[config.mk]
export PLATFORM = asap7
export DESIGN_NAME = serial_port
export DESIGN_NICKNAME = d
export VERILOG_FILES = /design/src/rtl/serial_port.sv
export SDC_FILE = /design/constraint.sdc
export NUM_CORES = 1
export LEC_CHECK = 0
export ABC_AREA = 1
export BUFFER_PORTS_ARGS = -buffer_cell BUFx2_ASAP7_75t_R
export CORE_MARGIN = 1
export CORE_UTILIZATION = 29
export CORNER = BC
export CTS_CLUSTER_DIAMETER = 8
export DETAILED_ROUTE_END_ITERATION = 7
export PLACE_DENSITY = 0.53
export SETUP_SLACK_MARGIN = 40.0
export SYNTH_ARGS = -nofsm -noshare
export SYNTH_HDL_FRONTEND = slang
export SYNTH_SLANG_ARGS = --single-unit
[constraint.sdc]
# times in ps, capacitances in fF
create_clock -name clk -period 275 [get_ports clk]
set_clock_uncertainty 20 [all_clocks]
set_input_delay 41.25 -clock clk [delete_from_list [all_inputs] [get_ports clk]]
set_output_delay 41.25 -clock clk [all_outputs]
set_load 2 [all_outputs]
[src/rtl/serial_port.sv]
// Link-cable serial responder: SB/SC registers on the CPU bus and an 8-bit
// MSB-first shifter clocked internally (CLOCK_DIV) or from an external pin.
module serial_port #(
  parameter int CLOCK_DIV = 512
) (
  input  logic        clk,
  input  logic        reset,
  input  logic [15:0] mem_addr,
  input  logic        mem_enable,
  input  logic        mem_write,
  input  logic [7:0]  mem_data_in,
  output logic [7:0]  mem_data_out,
  output logic        irq,
  output logic        serial_clk_out,
  input  logic        serial_clk_in,
  output logic        serial_data_out,
  input  logic        serial_data_in
);

  localparam logic [9:0] PHASE_RISE = 10'(CLOCK_DIV / 2);
  localparam logic [9:0] PHASE_LAST = 10'(CLOCK_DIV - 1);

  typedef enum logic {IDLE = 1'b0, SHIFT = 1'b1} state_t;

  state_t     state;
  logic [7:0] sb;
  logic       sc0;
  logic [9:0] phase;
  logic [3:0] bit_cnt;
  // [0],[1] synchronize the external clock; [2] holds the previous value
  logic [2:0] clk_sync;

  logic hit_sb, hit_sc, wr_sb, wr_sc, rd_hit;
  logic ext_rise, ext_fall, fall_evt, rise_evt;

  always_comb begin
    hit_sb   = mem_enable && (mem_addr == 16'hFF01);
    hit_sc   = mem_enable && (mem_addr == 16'hFF02);
    wr_sb    = hit_sb && mem_write;
    wr_sc    = hit_sc && mem_write;
    rd_hit   = (hit_sb || hit_sc) && !mem_write;
    ext_rise = clk_sync[1] && !clk_sync[2];
    ext_fall = !clk_sync[1] && clk_sync[2];
    fall_evt = (state == SHIFT) && (sc0 ? (phase == 10'd0) : ext_fall);
    rise_evt = (state == SHIFT) && (sc0 ? (phase == PHASE_RISE) : ext_rise);
  end

  always_ff @(posedge clk) begin
    if (reset) begin
      state           <= IDLE;
      sb              <= 8'h00;
      sc0             <= 1'b0;
      phase           <= 10'd0;
      bit_cnt         <= 4'd0;
      clk_sync        <= 3'b111;
      mem_data_out    <= 8'h00;
      irq             <= 1'b0;
      serial_clk_out  <= 1'b1;
      serial_data_out <= 1'b1;
    end else begin
      clk_sync <= {clk_sync[1:0], serial_clk_in};
      irq      <= 1'b0;

      if (rd_hit)
        mem_data_out <= hit_sb ? sb : {state == SHIFT, 6'b111111, sc0};

      if (state == SHIFT) begin
        if (sc0)
          phase <= (phase == PHASE_LAST) ? 10'd0 : phase + 10'd1;
        if (fall_evt) begin
          serial_data_out <= sb[7];
          if (sc0)
            serial_clk_out <= 1'b0;
        end
        if (rise_evt) begin
          sb             <= {sb[6:0], serial_data_in};
          bit_cnt        <= bit_cnt + 4'd1;
          serial_clk_out <= 1'b1;
          if (bit_cnt == 4'd7) begin
            state   <= IDLE;
            irq     <= 1'b1;
            phase   <= 10'd0;
            bit_cnt <= 4'd0;
          end
        end
      end

      // CPU writes are applied last so they win over same-edge shifts
      if (wr_sb)
        sb <= mem_data_in;
      if (wr_sc) begin
        sc0            <= mem_data_in[0];
        state          <= mem_data_in[7] ? SHIFT : IDLE;
        phase          <= 10'd0;
        bit_cnt        <= 4'd0;
        serial_clk_out <= 1'b1;
      end
    end
  end

endmodule

Word-level counts from Yosys, hierarchy flattened
Cells that the tools add are included.

Register bits: 38. Input port bits: 30. Logic and storage cells: 63.

Add/sub/neg operators: 2. Equal/unequal tests: 5. Muxes and demuxes: 20. Bitwise operators: 2. Reduce and logical (&&, ||, !) cells: 24.

Operators by type and width (count): 10-bit 2-to-1 mux (4); 16-bit == test, second input constant (2); 8-bit 2-to-1 mux (4); 10-bit by 9-bit == test with 1-bit output, second input constant (2); 1-bit 2-to-1 mux (11); 10-bit by 1-bit adder with 10-bit output, second input constant (1); 10-bit logical NOT (1); 1-bit logical AND (9); 2-bit nonzero test (4); 2-bit AND reduction (3); 4-bit by 1-bit adder with 4-bit output, second input constant (1); 4-bit by 3-bit == test with 1-bit output, second input constant (1); 4-bit 2-to-1 mux (1); 1-bit logical NOT (3); 3-bit AND reduction (1); 3-bit OR reduction (1); 1-bit inverter (2); 2-bit OR reduction (1); 1-bit logical OR (1).

Logic depth before layout (Yosys ltp)
Depth in word-level cells: 7. Depth in mapped cells: 10. Depth with buffers taken out: 9.

Worst setup path after synthesis
OpenSTA, ideal clock, no wires.

Path type: register -> register. Start point: reg phase[1]. End point: reg phase[1]. Arrival: 171.5 ps. Path slack: 69.1 ps. Stages on the path, launching flop included: 8. Buffers on the path: 0. Clock period less this slack: 205.9 ps. Cell sequence: DFFHQNx1 > NAND2x2 > NOR2x1 > NAND3x1 > AOI21x1 > NAND3x2 > NAND2x2 > OAI21x1.

Word-level cells in the longest chain between the ends: 5. Elaborated cells on any way between the ends: 9.

RTL lines: start, declared (line 28) `logic [9:0] phase;`; start signal, assigned (line 69) `phase <= (phase == PHASE_LAST) ? 10'd0 : phase + 10'd1;`; 10-bit by 1-bit adder with 10-bit output / 10-bit by 9-bit == test with 1-bit output (equally long branches) (line 69); 10-bit 2-to-1 mux (line 69); 10-bit 2-to-1 mux (line 68) `if (sc0)`; 10-bit 2-to-1 mux (line 79) `if (bit_cnt == 4'd7) begin`; 10-bit 2-to-1 mux (*) (line 75) `if (rise_evt) begin`.

Every way passes the cells marked *; elsewhere a longest branch is shown, timed or not. A chain may end at the register's enable or synchronous reset.

Worst setup path after layout
Same ends and word-level chain as after synthesis.

==> impl_metrics.yaml <==
synth:
  synth_cell_types: 27
  yosys_most_used_dff: "DFFHQNx1"
  synth_common_cells: "NAND2x1, INVx1, NOR2x1"
  synth-seq-cells: 38
  synth_top_area_cell: "DFFHQNx1"
  synth_fp_nets: 303
  synthAdderAreaFrac: 0
  synthArstFlopShare: 0
  yosysMostFrequentCell: "NAND2x1"
  synth_top_area_share: 0.334
  yosys.area_share.simple: 0.384
  synth-xor-area-share: 0.0290
  synth_area_sq_um: 33.2
  synth_compound_area_frac: 0.173
  synth_seq_area_share: 0.334
  synth_comb_area_leader: "simple AND/OR/NAND/NOR gates"
  avgSynthCellArea_sq_um: 0.121
  syn_inst: 273
  ys_warn_count: 1
  synth.area.top_cells: "DFFHQNx1, NAND2x1, NOR2x1"
finish:
  stdcell_count: 397
  area_growth_pct: 17.3
  antenna_cells: 0
  finalNetCount: 350
  fin_area_sq_um: 38.9
  drive_above_1_share: 0.260
  nFillCells: 576
  final_util: 0.347
detailed_routing:
  viasPerCell: 5.29
  postRouteAntennaNets: 0
  drc_errors: 0
  vias: 2100
  wire_per_inst_um: 1.40
  wl_um: 555
  firstDrtPassIters: 3
  drtIter0Drc: 27
global_route:
  grt_pass1_wl_um: 931
  grt_overflow: 0
  grt_pass1_vias: 2056
  grt_use_total: 0.0442
  grt_max_degree: 14
placed_design:
  dp_hpwl_um: 462
  gp_congestion: 0.509
  port_buffers: 40
  placedCellCount: 388
  placed_area_sq_um: 38.1
  place_ws_ps: 38.2
critical_path:
  crit_fanout: 7
  critPathLaunchType: "flip-flop"
  ff2ff_setup_slack_ps: 55
  path_class: "reg2reg"
  arrival_ps: 233
  rr_worst_depth: 7
  worstPathRequired_ps: 288
  worstSetupEndpointType: "flip-flop"
sta:
  max_slew.worst_pin.slew_ps: 81.6
  finalHoldViolCount: 0
  rsz0062_at_grt: "no"
  finalCritPeriodShare: 0.800
  tns_ps: 0
  period_needed_ps: 220
  finalHoldWorstSlack_ps: 1.59
  max_freq_mhz: 4550
  setup_ws_ps: 55.0
  setup_violations: 0
  report.final.slew_viol_count: 0
  slew_headroom: 0.745
power_and_ir_drop:
  p_sw_frac: 0.236
  power_density_nw_per_um2: 9240
  p_sw_uw: 84.7
  irDropWorstVdd_mv: 2.92
  finalPower_uw: 360
  leakagePower_nw: 22.9
  p_seq_frac: 0.580
  p_int_uw: 275
  pwr-share-comb: 0.092
  p_clk_frac: 0.329
floorplan:
  floorplan.die_area_sq_um: 161
  io_pins: 41
  initial_core_util: 0.296
  core_sq_um: 112
  die_w_um: 12.7
  rows: 39
  dieHeight_um: 12.7
cts:
  clock_sinks: 38
  postCtsSetupBuffers: 0
  clock_latency_ps: 41
  clock-root-buffer: "BUFx4"
  clkTransAtPathRegs_ps: 17
  htree_levels: 2
  cts_buffer_depth: 2
  cts_tree: "done"
  cts_buffers: 5
min_path:
  hold_class: "in2reg"
  whs_path_depth: 2
flow_run:
  drv_cap: 0
outcome:
  outcome: "complete, no violations"
state kept, by name, indices dropped and copies added, names as in the netlist:
signal           flops
clk_sync             3
phase               10
sc0                  1
bit_cnt              4
serial_data_out      1
mem_data_out         8
serial_clk_out       1
sb                   8
state                1
irq                  1
what timing repair did:
action / in CTS / in global routing
endpoints found under the hold margin: 3 / 0
hold buffers: 3 / 0
gates resized for setup: 0 / 0
placed cells by master, fill, tap and decap left out, types with 5 or more instances in the layout:
cell type,instances
DFFHQNx1,38
OA21x2,13
INVx1,45
BUFx4,5
BUFx2,43
AOI21x1,22
NAND2x1,49
NOR2x1,43
AND3x1,5
NAND3x1,9
OAI21x1,12
final cells by class:
cell class                      instances  area (sq um)  share of cell area
Timing Repair Buffer                   46          3.40              0.0873
Clock buffer                            6         0.627              0.0161
Inverter                               47          2.08              0.0536
Tap cell                               78          2.27              0.0585
Sequential cell                        38          11.1               0.285
Multi-Input combinational cell        182          19.4               0.500
critical path, cell delays in order, from the launching register on:
cell,delay (ps)
DFFHQNx1,56
NAND2x2,18
NOR2x1,13
NAND3x1,15
AOI21x1,24
NAND3x2,26
NAND2x2,21
OAI21x1,13
worst paths after layout:
path / startpoint / end
max: phase[1] / phase[1]
min: reset / sb[1]
max reg2reg: phase[1] / phase[1]
min reg2reg: clk_sync[0] / clk_sync[1]
power by group through the flow:
stage / sequential, mW / clock (mW) / combinational (mW)
final: 0.209 / 0.118 / 0.0330
after global routing: 0.208 / 0.128 / 0.0347
after CTS: 0.208 / 0.122 / 0.0334
after detailed placement: 0.216 / 0 / 0.0324
after global placement: 0.216 / 0 / 0.0323
after floorplan: 0.216 / 0 / 0.0197
cell families (layout without fill, tap and decap cells):
| logic type | after synthesis | after routing |
|---|---|---|
| xor gates and xnor gates | 6 | 6 |
| DFF | 38 | 38 |
| AOI/OAI and AO/OA | 51 | 51 |
| and+or+nand+nor | 125 | 125 |
| buffers and inverters | 53 | 99 |
layer usage:
metal | routed length, um | share of wire | GRT usage | vias to the layer above
M4 | 32 | 0.058 | 0.0177 | 30
M3 | 237 | 0.43 | 0.0749 | 71
M6 | 0 | 0 | 0 | 0
M7 | 0 | 0 | 0 | -
M2 | 260 | 0.47 | 0.108 | 1064
M1 | - | - | - | 935
M5 | 25 | 0.045 | 0.0177 | 0
No activity file was read; power rests on OpenSTA's default activity.
